==> src/rtl/instr_cache_ctrl.sv <==
// Tag/valid owner and miss-refill controller for a direct-mapped instruction cache.
// Optional hit/miss performance counters are built when ICACHE_PERF_EN is defined.
module instr_cache_ctrl #(
  parameter int TAG_W    = 21,
  parameter int INDEX_W  = 4,
  parameter int OFFSET_W = 5
) (
  input  logic                clk_i,
  input  logic                rst_ni,
  input  logic                cpu_req_i,
  input  logic [29:0]         cpu_addr_i,
  output logic                cpu_hit_o,
  output logic                cpu_stall_o,
  input  logic                flush_i,
  output logic                mem_req_o,
  output logic [29:0]         mem_addr_o,
  input  logic                mem_ack_i,
  input  logic [31:0]         mem_data_i,
  output logic                fill_we_o,
  output logic [INDEX_W-1:0]  fill_index_o,
  output logic [OFFSET_W-1:0] fill_offset_o,
  output logic [31:0]         fill_data_o
`ifdef ICACHE_PERF_EN
  ,
  output logic [31:0]         hit_cnt_o,
  output logic [31:0]         miss_cnt_o
`endif
);

  localparam int LINES = 1 << INDEX_W;
  localparam logic [OFFSET_W-1:0] LAST_WORD = '1;

  localparam logic [1:0] IDLE   = 2'd0;
  localparam logic [1:0] REFILL = 2'd1;
  localparam logic [1:0] UPDATE = 2'd2;

  logic [1:0]          state_q, state_d;
  logic [LINES-1:0]    valid_q;
  logic [TAG_W-1:0]    tag_arr [LINES];
  logic [TAG_W-1:0]    miss_tag_q;
  logic [INDEX_W-1:0]  miss_index_q;
  logic [OFFSET_W-1:0] counter_q;
  logic                flush_pend_q;

  logic [TAG_W-1:0]    req_tag;
  logic [INDEX_W-1:0]  req_index;
  logic                unused_offset;
  logic                in_idle, lookup_hit, miss, refill_ack;

  assign req_tag       = cpu_addr_i[OFFSET_W+INDEX_W +: TAG_W];
  assign req_index     = cpu_addr_i[OFFSET_W +: INDEX_W];
  assign unused_offset = ^cpu_addr_i[OFFSET_W-1:0];

  assign in_idle    = (state_q == IDLE);
  assign lookup_hit = valid_q[req_index] && (tag_arr[req_index] == req_tag);
  assign miss       = in_idle && cpu_req_i && !lookup_hit;
  assign refill_ack = (state_q == REFILL) && mem_ack_i;

  assign cpu_hit_o   = in_idle && cpu_req_i && lookup_hit;
  assign cpu_stall_o = in_idle ? (cpu_req_i && !lookup_hit) : 1'b1;

  assign mem_req_o  = (state_q == REFILL);
  assign mem_addr_o = {miss_tag_q, miss_index_q, counter_q};

  // The fill port is forced to zero outside acknowledged refill cycles.
  assign fill_we_o     = refill_ack;
  assign fill_index_o  = refill_ack ? miss_index_q : '0;
  assign fill_offset_o = refill_ack ? counter_q : '0;
  assign fill_data_o   = refill_ack ? mem_data_i : '0;

  // NOTE: combinational blocks assign a default first so no path leaves state_d unassigned (no latch).
  always_comb begin
    state_d = state_q;
    case (state_q)
      IDLE:    if (miss) state_d = REFILL;
      REFILL:  if (refill_ack && counter_q == LAST_WORD) state_d = UPDATE;
      UPDATE:  state_d = IDLE;
      default: state_d = IDLE;
    endcase
  end

  // NOTE: sequential state uses non-blocking assignments so every register samples pre-edge values.
  always_ff @(posedge clk_i or negedge rst_ni) begin
    if (!rst_ni) begin
      state_q      <= IDLE;
      valid_q      <= '0;
      miss_tag_q   <= '0;
      miss_index_q <= '0;
      counter_q    <= '0;
      flush_pend_q <= 1'b0;
    end else begin
      state_q <= state_d;
      case (state_q)
        IDLE: begin
          if (flush_i) valid_q <= '0;
          if (miss) begin
            miss_tag_q   <= req_tag;
            miss_index_q <= req_index;
            counter_q    <= '0;
          end
        end
        REFILL: begin
          if (flush_i) flush_pend_q <= 1'b1;
          if (refill_ack) counter_q <= counter_q + 1'b1;
        end
        UPDATE: begin
          // A flush seen during the refill wins over validating the new line.
          if (flush_pend_q || flush_i) valid_q <= '0;
          else                         valid_q[miss_index_q] <= 1'b1;
          flush_pend_q <= 1'b0;
        end
        default: ;
      endcase
    end
  end

  // NOTE: the tag array is storage, not control; valid bits gate it, so it carries no reset.
  always_ff @(posedge clk_i) begin
    if (state_q == UPDATE) tag_arr[miss_index_q] <= miss_tag_q;
  end

`ifdef ICACHE_PERF_EN
  always_ff @(posedge clk_i or negedge rst_ni) begin
    if (!rst_ni) begin
      hit_cnt_o  <= '0;
      miss_cnt_o <= '0;
    end else begin
      if (cpu_hit_o && hit_cnt_o != 32'hFFFF_FFFF) hit_cnt_o <= hit_cnt_o + 32'd1;
      if (miss && miss_cnt_o != 32'hFFFF_FFFF)     miss_cnt_o <= miss_cnt_o + 32'd1;
    end
  end
`endif

endmodule

==> config.mk <==
export PLATFORM = ihp-sg13g2
export DESIGN_NAME = instr_cache_ctrl
export DESIGN_NICKNAME = d
export VERILOG_FILES = /design/src/rtl/instr_cache_ctrl.sv
export SDC_FILE = /design/constraint.sdc
export NUM_CORES = 1
export LEC_CHECK = 0
export BUFFER_PORTS_ARGS = -buffer_cell sg13g2_buf_2
export CORE_ASPECT_RATIO = 2
export CORE_MARGIN = 22
export CORE_UTILIZATION = 50
export CTS_BUF_LIST = sg13g2_buf_2
export DETAILED_ROUTE_END_ITERATION = 10
export PLACE_DENSITY = 0.7
export SLEW_MARGIN = 20
export SYNTH_ARGS = -nofsm -noshare
export SYNTH_HDL_FRONTEND = slang
export SYNTH_SLANG_ARGS = --single-unit
==> constraint.sdc <==
create_clock -name clk_i -period 4 [get_ports clk_i]
set_input_delay 0.2 -clock clk_i [delete_from_list [all_inputs] [get_ports clk_i]]
set_output_delay 0.2 -clock clk_i [all_outputs]
set_load 0.005 [all_outputs]
# [Yosys cells after proc, flatten, opt, wreduce, memory -nomap -nowiden]
# Memories as Yosys holds them, arrays and structs flattened.
# Cells that the tools add are included.
# Widths: inputs -> output; s select.
[word_totals] register_bits=49 ramBits=336 input_bits=67 output_inout_bits=75 memories=1
[mem_list] name="tag_arr" depth=16 word_bits=21 read_ports=1 rd_ports_with_merged_regs=0 wr=1 line_no="39" source="logic [TAG_W-1:0] tag_arr [LINES];"
[op_classes] add_sub_neg=1 n_lt_le_gt_ge=3 eq_ne=9 muxes=21 bitwise=1 reduce_logical=19
[ops] op="$mux 16" n=2
[ops] op="$mux 32" n=1
[ops] op="$pmux 16 s2" n=1
[ops] op="$eq 21x21->1" n=1
[ops] op="$or 16x16->16" n=1
[ops] op="$mux 5" n=3
[ops] op="$lt 4x5->1 const B" n=2
[ops] op="$pmux 5 s2" n=1
[ops] op="$logic_and 1x1->1" n=8
[ops] op="$reduce_and 2->1" n=4
[ops] op="$mux 1" n=6
[ops] op="$ne 2x1->1 const B" n=3
[ops] op="$reduce_bool 2->1" n=3
[ops] op="$add 5x1->5 const B" n=1
[ops] op="$eq 5x5->1 const B" n=1
[ops] op="$bmux 1 s4" n=1
[ops] op="$demux 1 s4" n=1
[ops] op="$ge 4x1->1 const B" n=1
[ops] op="$mux 2" n=2
[ops] op="$mux 4" n=1
[ops] op="$ne 2x2->1 const B" n=2
[ops] op="$pmux 2 s2" n=1
[ops] op="$reduce_and 3->1" n=1
[ops] op="$eq 2x1->1 const B" n=1
[ops] op="5 further kinds" n=5

# [Logic depth before layout (Yosys ltp)]
# Gate-level depths: netlist (run 1).
[logic_depth] depth_word=7 mapped_depth=13

# [Worst setup path before layout (run 1)]
# No wires, ideal clock.
[synth_path] path_kind="input -> output" from="in cpu_addr_i[8]" to="out cpu_hit_o" arrival_time_ns=1.621 t_required_ns=3.800 path_slack_ns=2.179 stages=12 n_path_buf=4 path_cell_list="buf_8 > buf_8 > mux2_1 > mux4_1 > mux2_1 > a22oi_1 > or4_1 > nor4_2 > buf_8 > nand3_1 > buf_4 > nor2_1"
[synth_via] elab_chain_cells=4
[synth_lines] element="start: declaration" line_no="11" source="input logic [29:0] cpu_addr_i,"
[synth_lines] element="$mem_v2 16x21 / $bmux 1 s4 (equally long branches)"
[synth_lines] element="$eq 21x21->1 / $mux 1 (equally long branches)" line_no="55" source="assign lookup_hit = valid_q[req_index] && (tag_arr[req_index] == req_tag);"
[synth_lines] element="$logic_and 1x1->1 *" line_no="55"
[synth_lines] element="$logic_and 1x1->1 *" line_no="59" source="assign cpu_hit_o = in_idle && cpu_req_i && lookup_hit;"
[synth_lines] element="end: declaration" line_no="12" source="output logic cpu_hit_o,"
# Mark *: on every way between the ends. The rest lies on a longest branch, timed or not. The select of a mux whose other input is x is not followed.

# [Worst setup path after layout (run 1)]
[layout_path] from="in cpu_addr_i[7]" to="out cpu_hit_o"
# Same word-level chain as after synthesis.

==> results.cfg, run 1 <==
[clock_network]
clk_latency_ps = 570
cts_sinks = 385
clk_pin_slew_worst_paths_ps = 50
cts_tree = done
ctsHtreeMaxLevel = 4
cts-resized-gates = 0
numCtsBuffers = 96
clock_path_buffers = 3
clockRootBuffer = buf_2

[cells_and_area]
multi_input_area_um2 = 14400
postLayoutCoreUtil_pct = 56.7
synthToLayoutAreaGrowth_pct = 12.7
antennaDiodeCount = 0
fillCellCount = 3622
drive_above_1_share_pct = 12.0
final_nets = 2141
seq_area_um2 = 18900

[global_routing]
grt_max_degree = 17
grt_pass1_wl_mm = 110
grt_usage_pct = 10.1
grt_pass1_vias = 13700
grt_overflow = 0
antenna_found_initial = 0

[power_and_ir_drop]
cellLeakagePower_uw = 2.10
ir_drop_mv = 2.47
powerDensity_nw_per_um2 = 225

[yosys]
synth_xor_area_share_pct = 1.03
ys_types = 33
ys_seq_elements = 385
synth_comb_area_leader = multiplexers
netlist_instances = 1482
synth_area_um2 = 35300
synth_ff_type = dfrbpq_1
synth-simple-area-share_pct = 6.96
syn_area_per_cell_um2 = 23.8
synth_compound_area_share_pct = 2.96
ys.warnings.count = 1
synth-seq-area-share_pct = 53.4
synthMuxAreaShare_pct = 29.9

[placed_design]
port-buffer-count = 136
place_congestion = 0.518
dpl.hpwl_mm = 56.7

[routing]
num_vias = 13200
drt_pre_antenna_iters = 5
drc_errors = 0
drt_wl_total_mm = 74.8
viasPerCell = 6.28
postRouteAntennaNets = 0
wl_per_cell_um = 35.7
drtIter0Drc = 666

[sta]
fin_crit_ps = 3070
skew_ps = 42.0
slew_viol_final = 0
hold_viol_final = 0
finalCritPeriodShare_pct = 76.6
slew-limit-headroom_pct = 59.8
drv_fanout = 1
rsz0062_at_grt = false
worst_pin_slew_ps = 1010
fin_tns_setup_ps = 0
fmax_mhz = 326
hold_slack_ps = 89.6
setup_viol = 0

[run]
cap_violations = 0

[floorplan]
rows = 99
start_util_pct = 50.3
coreArea_um2 = 70200
fp.dieW_um = 232
die_h_um = 420
die-area_um2 = 97400
boundaryPins = 142
nWellTaps = 0

[worst_setup_path]
critPathKind = in2out
cp-start-kind = input pin
worstPathMaxFanout = 8
crit_path_end_kind = output pin
crit_arrival_ps = 2870
critPathRequiredTime_ps = 3800

[run_status]
outcome = finished with violations
violations = max-fanout violations

[hold_path]
min_path_type = in2reg
-- power breakdown --
group          internal, uW  switching [uW]
registers              5740             291
logic                   668             798
clock network           499             949
total                  6900            2040
-- state kept, by name, summed over array words and instances (netlist names) --
name and count:
miss_tag_q 21, state_q 2, miss_index_q 4, counter_q 5
valid_q 16, flush_pend_q 1, tag_arr 336
-- per-stage QoR --
stage          setup slack (ps)  instances  total power (uW)  cell area (um2)
2_1_floorplan              2180       1817              6990            37800
3_3_place_gp                949       1952              7510            38400
3_5_place_dp                931       1952              7570            38400
4_1_cts                     941       2098              8920            39800
5_1_grt                     699       2099              9260            39800
6_report                    934       2099              8940            39800
-- placed cells by master (no fill, tap or decap), types with 25 or more instances in the layout --
cell type  instances
a21oi_1           25
nand3_1           33
a22oi_1           33
buf_2            241
tiehi            336
nor2_1            61
nand2_1           26
mux4_1            78
o21ai_1           46
dfrbpq_1         385
inv_1             32
and2_1            67
nand4_1           30
buf_1            172
mux2_1           419
-- Yosys cell counts (all sizes together) (8+ instances only) --
library cell | count | area, um2
a21oi | 25 | 227
a22oi | 33 | 358
and2 | 67 | 608
buf | 182 | 1950
dfrbpq | 385 | 18900
inv | 12 | 68.9
mux2 | 419 | 7600
mux4 | 78 | 2970
nand2 | 26 | 189
nand2b | 14 | 127
nand3 | 33 | 299
nand4 | 30 | 327
nor2 | 61 | 443
nor2b | 9 | 81.6
nor3 | 16 | 152
o21ai | 46 | 417
xnor2 | 17 | 247
xor2 | 8 | 116
-- routing by layer --
layer / GRT usage, % / wire length [um]
Metal3: 13.7 / 28900
Metal4: 0.420 / 2860
Metal2: 27.8 / 43100
Metal5: 0 / 0
-- repair_timing --
item	CTS	global route
setup buffers	0	0
endpoints found under the hold margin	30	1
hold buffers	23	1
-- cell type report --
class | count | share of cell area [%]
Tie cell | 336 | 6.13
Inverter | 12 | 0.173
Timing Repair Buffer | 341 | 7.46
Clock inverter | 26 | 0.374
Multi-Input combinational cell | 902 | 36.3
Clock buffer | 97 | 2.21
Sequential cell | 385 | 47.4
-- worst paths after layout --
kind | from | slack, ps | cells after the start | end
max reg2reg | state_q[1] | 1560 | 5 | tag_arr[3][5]
max in group asynchronous | rst_ni | 3080 | 5 | miss_tag_q[20]
min in group asynchronous | rst_ni | 210 | 2 | miss_index_q[2]
min reg2reg | valid_q[13] | 300 | 2 | valid_q[13]
min | cpu_addr_i[15] | 90 | 5 | miss_tag_q[6]
max | cpu_addr_i[7] | 930 | 12 | cpu_hit_o
-- critical path: stages --
cell and delay [ps]:
buf_2 160, buf_1 250, buf_1 360, mux4_1 330, xnor2_1 120, a21oi_1 110, nor3_1 110, nand4_1 220
nor4_2 370, nand3_1 400, nor2_1 110, buf_2 110
-- cell families (layout without fill, tap and decap cells) --
logic type      count (synthesis)  in the layout
mux                           497            497
flops                         385            385
simple gates                  273            273
buf+inv                       194            476
compound gates                107            107
xor+xnor                       25             25
other cells                     1            336
Note: power is estimated with default switching activity, not from simulation.
==> run 2: changes to the inputs <==
--- a/config.mk
+++ b/config.mk
@@ -11,7 +11,7 @@
 export CORE_UTILIZATION = 50
 export CTS_BUF_LIST = sg13g2_buf_2
 export DETAILED_ROUTE_END_ITERATION = 10
-export PLACE_DENSITY = 0.7
+export PLACE_DENSITY = 0.73
 export SLEW_MARGIN = 20
 export SYNTH_ARGS = -nofsm -noshare
 export SYNTH_HDL_FRONTEND = slang
==> constraint.sdc (replaced) <==
create_clock -name clk_i -period 2.6 [get_ports clk_i]
set_input_delay 0.13 -clock clk_i [delete_from_list [all_inputs] [get_ports clk_i]]
set_output_delay 0.13 -clock clk_i [all_outputs]
set_load 0.005 [all_outputs]
==> run 2 against run 1 <==
The flow still finishes with violations (max-fanout violations). Die area unchanged. Non-clock buffer count up 42. Sequential share of layout area down 0.85 points. Routed wire length up 0.66%. Core utilization up 1.0 points. Cell area up 1.8%. Sequential power up 54%. Combinational power up 56%. Flip-flop and latch count unchanged.
==> results.cfg, run 2 (synthesized netlist as in run 1, its figures left out) <==
[routing]
viasPerCell = 6.29
num_vias = 13500
drt_pre_antenna_iters = 4
wl_metal2_mm = 42.7
drt_wl_total_mm = 75.3
drc_errors = 0
drtIter0Drc = 907
wl_metal3_mm = 28.5
wl_metal4_mm = 4.05
postRouteAntennaNets = 0
wl_per_cell_um = 35.0

[cells_and_area]
postLayoutCoreUtil_pct = 57.7
fillCellCount = 3595
layout_commonest_cell = mux2_1
final_nets = 2180
final_cell_mix = mux2_1 (419), dfrbpq_1 (382), tiehi (336)
antennaDiodeCount = 0
reg_top3 = tag_arr x336, miss_tag_q x21, valid_q x16
largest_register_ffs = 336
regMostFlops = tag_arr
synthToLayoutAreaGrowth_pct = 14.8
drive_above_1_share_pct = 14.4
stdcell_count = 2151
final_area_um2 = 40500

[placed_design]
port-buffer-count = 136
pre_cts_ws_ps = 206
dpl.hpwl_mm = 58.0
place_congestion = 0.525
dpl_cell_area_um2 = 39000
dpl.cell_count = 1988

[global_routing]
antenna_found_initial = 0
grt_pass1_vias = 14000
grt_usage_pct = 10.1
grt_overflow = 0
grt_max_degree = 17
grt_pass1_wl_mm = 110

[sta]
skew_ps = 33.2
hold_viol_final = 0
setup_slack_ps = 147
slew_viol_final = 0
fmax_mhz = 408
setup_viol = 0
finalCritPeriodShare_pct = 94.3
worst_pin_slew_ps = 827
drv_fanout = 1
fin_crit_ps = 2450
rsz0062_at_grt = true
slew-limit-headroom_pct = 67.0

[run_status]
outcome = finished with violations
violations = max-fanout violations

[floorplan]
nWellTaps = 0
fp.dieW_um = 232
die-area_um2 = 97400
rows = 99
start_util_pct = 50.3
coreArea_um2 = 70200
die_h_um = 420
boundaryPins = 142

[worst_setup_path]
worstPathMaxFanout = 4
crit_path_end_kind = output pin
critPathBufInv = 2
critical_path.cell_chain = mux2_1, mux4_1, mux2_1, nor4_2, nand4_1, buf_2, or4_2, nor3_2, o21ai_1, buf_2
cp-start-kind = flop
crit_arrival_ps = 2320
critPathTopFamily = simple AND/OR/NAND/NOR gates
slowest_delay_ps = 300
critPathKind = reg2out
critPathRequiredTime_ps = 2470
cpMaxStageDelayCell = or4_2

[clock_network]
clockRootBuffer = buf_2
cts_sinks = 385
cts_tree = done
clk_latency_ps = 560
clk_pin_slew_worst_paths_ps = 70
clock_path_buffers = 3
ctsHtreeMaxLevel = 4
numCtsBuffers = 93

[hold_path]
min_path_type = in2reg

[run]
cap_violations = 0

[power_and_ir_drop]
power_uw = 13800
cellLeakagePower_uw = 2.07
powerDensity_nw_per_um2 = 340
ir_drop_mv = 4.88
## run 2: worst register-to-register path, stage delays in order (launching register included)
cell,delay [ps]
dfrbpq_1,330
nor2b_1,270
nand2_1,160
nor2_1,660
buf_4,360
mux2_1,190
## run 2: power by group
| group | internal, uW | switching [uW] |
|---|---|---|
| Sequential | 8820 | 457 |
| Clock | 776 | 1430 |
| Combinational | 1040 | 1250 |
| Total | 10600 | 3140 |
## run 2: layer usage
| metal | GRT usage (%) | part of all wire, % | vias to the layer above |
|---|---|---|---|
| Metal4 | 0.790 | 5.4 | 16 |
| Metal1 | - | - | 6640 |
| Metal2 | 27.7 | 57 | 6393 |
| Metal3 | 13.6 | 38 | 471 |
| Metal5 | 0 | 0.082 | - |
## run 2: path summary, 6_finish.rpt
| kind | start | end | slack (ps) | cells after the start |
|---|---|---|---|---|
| min in group asynchronous | rst_ni | miss_tag_q[4] | 170 | 2 |
| setup reg to reg | miss_index_q[1] | tag_arr[6][5] | 510 | 5 |
| setup / recovery | tag_arr[9][8] | cpu_stall_o | 150 | 10 |
| hold / removal | cpu_addr_i[7] | miss_index_q[2] | 140 | 5 |
| max in group asynchronous | rst_ni | valid_q[10] | 1880 | 4 |
| hold reg to reg | valid_q[0] | valid_q[0] | 290 | 2 |
## run 2: final cells by class
class / instances / area [um2] / share of cell area, %
repair buffers: 383 / 3640 / 8.97
tie cells: 336 / 2440 / 6.01
inverters: 12 / 68.9 / 0.170
clock inverters: 36 / 200 / 0.492
clock buffers: 97 / 880 / 2.17
multi-input cells: 902 / 14500 / 35.6
flip-flops and latches: 385 / 18900 / 46.5
## run 2: what timing repair did
action / CTS / global route
endpoints found under the hold margin: 39 / 0
setup endpoints to repair: 1 / 2
setup buffers: 2 / 3
hold buffers: 25 / 0
cloned: 0 / 0
resized for setup: 0 / 8
pin swaps: 1 / 4
## run 2: per-stage QoR
| stage | hold slack [ps] | TNS [ps] |
|---|---|---|
| finish | 139 | 0 |
| global route | 49.6 | -116 |
| CTS | 98.0 | 0 |
| detailed placement | 275 | 0 |
| global placement | 272 | 0 |
| floorplan | 227 | 0 |
==> run 3: changes to the inputs <==
--- a/config.mk
+++ b/config.mk
@@ -9,9 +9,8 @@
 export CORE_ASPECT_RATIO = 2
 export CORE_MARGIN = 22
 export CORE_UTILIZATION = 50
-export CTS_BUF_LIST = sg13g2_buf_2
 export DETAILED_ROUTE_END_ITERATION = 10
-export PLACE_DENSITY = 0.73
+export PLACE_DENSITY_LB_ADDON = 0.15
 export SLEW_MARGIN = 20
 export SYNTH_ARGS = -nofsm -noshare
 export SYNTH_HDL_FRONTEND = slang
==> run 3 against run 2 <==
First-iteration DRC count down 20%. The run now ends clean. Core utilization up 2.0 points. Sequential power up 0.9%. Clock power rose to 2.5 times the previous value. Critical endpoint is now cpu_hit_o. Fmax up 2.1%. Non-clock buffer count down 36. Largest power group unchanged. Worst hold slack worse by 33 ps. Global-route usage up 0.16 points. Combinational power about the same. Register-to-register slack better by 70 ps. Routed wire length up 1.7%.
==> results.cfg, run 3 (synthesized netlist as in run 1, its figures left out) <==
[global_routing]
grt_pass1_wl_mm = 111
grt_max_degree = 9
grt_usage_pct = 10.3
grt_overflow = 0
grt_pass1_vias = 13700
antenna_found_initial = 0

[routing]
wl_metal3_mm = 30.0
drc_errors = 0
wl_metal2_mm = 44.1
drt_wl_total_mm = 76.6
drt_pre_antenna_iters = 4
wl_metal4_mm = 2.51
postRouteAntennaNets = 0
wl_per_cell_um = 37.4
viasPerCell = 6.43
drtIter0Drc = 725
num_vias = 13200

[worst_setup_path]
cp-start-kind = input pin
rr_worst_depth = 5
worstPathMaxFanout = 8
rrSetupSlack_ps = 580
r2r-end = tag_arr[9][12]
critPathRequiredTime_ps = 2470
critPathKind = in2out
crit_path_end_kind = output pin
crit_arrival_ps = 2270
r2r-start = miss_index_q[0]

[power_and_ir_drop]
powerDensity_nw_per_um2 = 409
power_uw = 17200
ir_drop_mv = 6.44
cellLeakagePower_uw = 2.05

[clock_network]
clockRootBuffer = buf_16
clk_pin_slew_worst_paths_ps = 30
post-cts-setup-buffers = 0
cts_tree = done
numCtsBuffers = 58
clk_latency_ps = 290
holdBufCountCts = 0
cts_sinks = 385
clock_path_buffers = 3
cts-resized-gates = 0
ctsHtreeMaxLevel = 3

[sta]
slew_viol_final = 0
setup_slack_ps = 197
fin_crit_ps = 2400
finalCritPeriodShare_pct = 92.4
rsz0062_at_grt = false
setup_viol = 0
fmax_mhz = 416
hold_viol_final = 0
slew-limit-headroom_pct = 69.9
fin_tns_setup_ps = 0
drv_fanout = 0
worst_pin_slew_ps = 754
skew_ps = 9.98

[floorplan]
nWellTaps = 0
start_util_pct = 50.3
boundaryPins = 142
die-area_um2 = 97400
fp.dieW_um = 232
coreArea_um2 = 70200
rows = 99
die_h_um = 420

[cells_and_area]
postLayoutCoreUtil_pct = 59.7
largest_register_ffs = 336
reg_top3 = tag_arr x336, miss_tag_q x21, valid_q x16
final_cell_mix = mux2_1 (419), dfrbpq_1 (385), tiehi (336)
antennaDiodeCount = 0
stdcell_count = 2049
regMostFlops = tag_arr
drive_above_1_share_pct = 13.4
layout_commonest_cell = mux2_1
final_nets = 2109
synthToLayoutAreaGrowth_pct = 18.7

[run]
cap_violations = 0

[hold_path]
min_path_type = in2reg
worstHoldEndpoint = state_q[0]
holdPathStages = 3
hp-start = cpu_req_i

[placed_design]
port-buffer-count = 136
dpl.hpwl_mm = 59.0
pre_cts_ws_ps = 245
dpl.cell_count = 1981
place_congestion = 0.563

[run_status]
outcome = completed
[run 3: layout make-up]
type,instances,area (um2)
clock buffer,66,2990
clock inverter,1,5.44
fill,3459,28300
inverter,12,68.9
multi-input combinational,902,14400
sequential,385,18900
tie,336,2440
timing repair buffer,347,3140
[run 3: worst max path at each step]
stage              startpoint               to  cells after the start
2_1_floorplan   cpu_addr_i[8]     counter_q[1]                     12
3_3_place_gp    cpu_addr_i[7]        cpu_hit_o                     12
3_5_place_dp    cpu_addr_i[6]  miss_index_q[2]                     13
4_1_cts        tag_arr[6][14]        cpu_hit_o                     10
5_1_grt         cpu_addr_i[6]        cpu_hit_o                     13
6_report        cpu_addr_i[6]        cpu_hit_o                     13
[run 3: through the flow]
| step | instance area, um2 | hold WS [ps] |
|---|---|---|
| CTS | 41900 | 6.93 |
| detailed placement | 38900 | 279 |
| global placement | 38900 | 272 |
| finish | 42000 | 106 |
| global route | 42000 | 70.2 |
| floorplan | 37800 | 227 |
[run 3: report_power, final]
part           internal (uW)  switching (uW)
Sequential              8910             450
Clock                   3690            1840
Combinational           1020            1250
Total                  13600            3540
[run 3: routing by layer]
metal   vias up  GRT usage [%]  share of wire (%)
Metal5        -              0                  0
Metal4        0          0.219                3.3
Metal3      352           14.1                 39
Metal2     6319           28.4                 58
Metal1     6502              -                  -
[run 3: critical path, cell delays in order]
cell and delay [ps]:
buf_2 130, buf_2 190, buf_1 260, buf_1 210
nor2_1 70, mux2_1 150, nor4_2 110, nand4_1 160
nor4_2 350, nand3_1 140, buf_1 180, nor2_1 90
buf_2 100
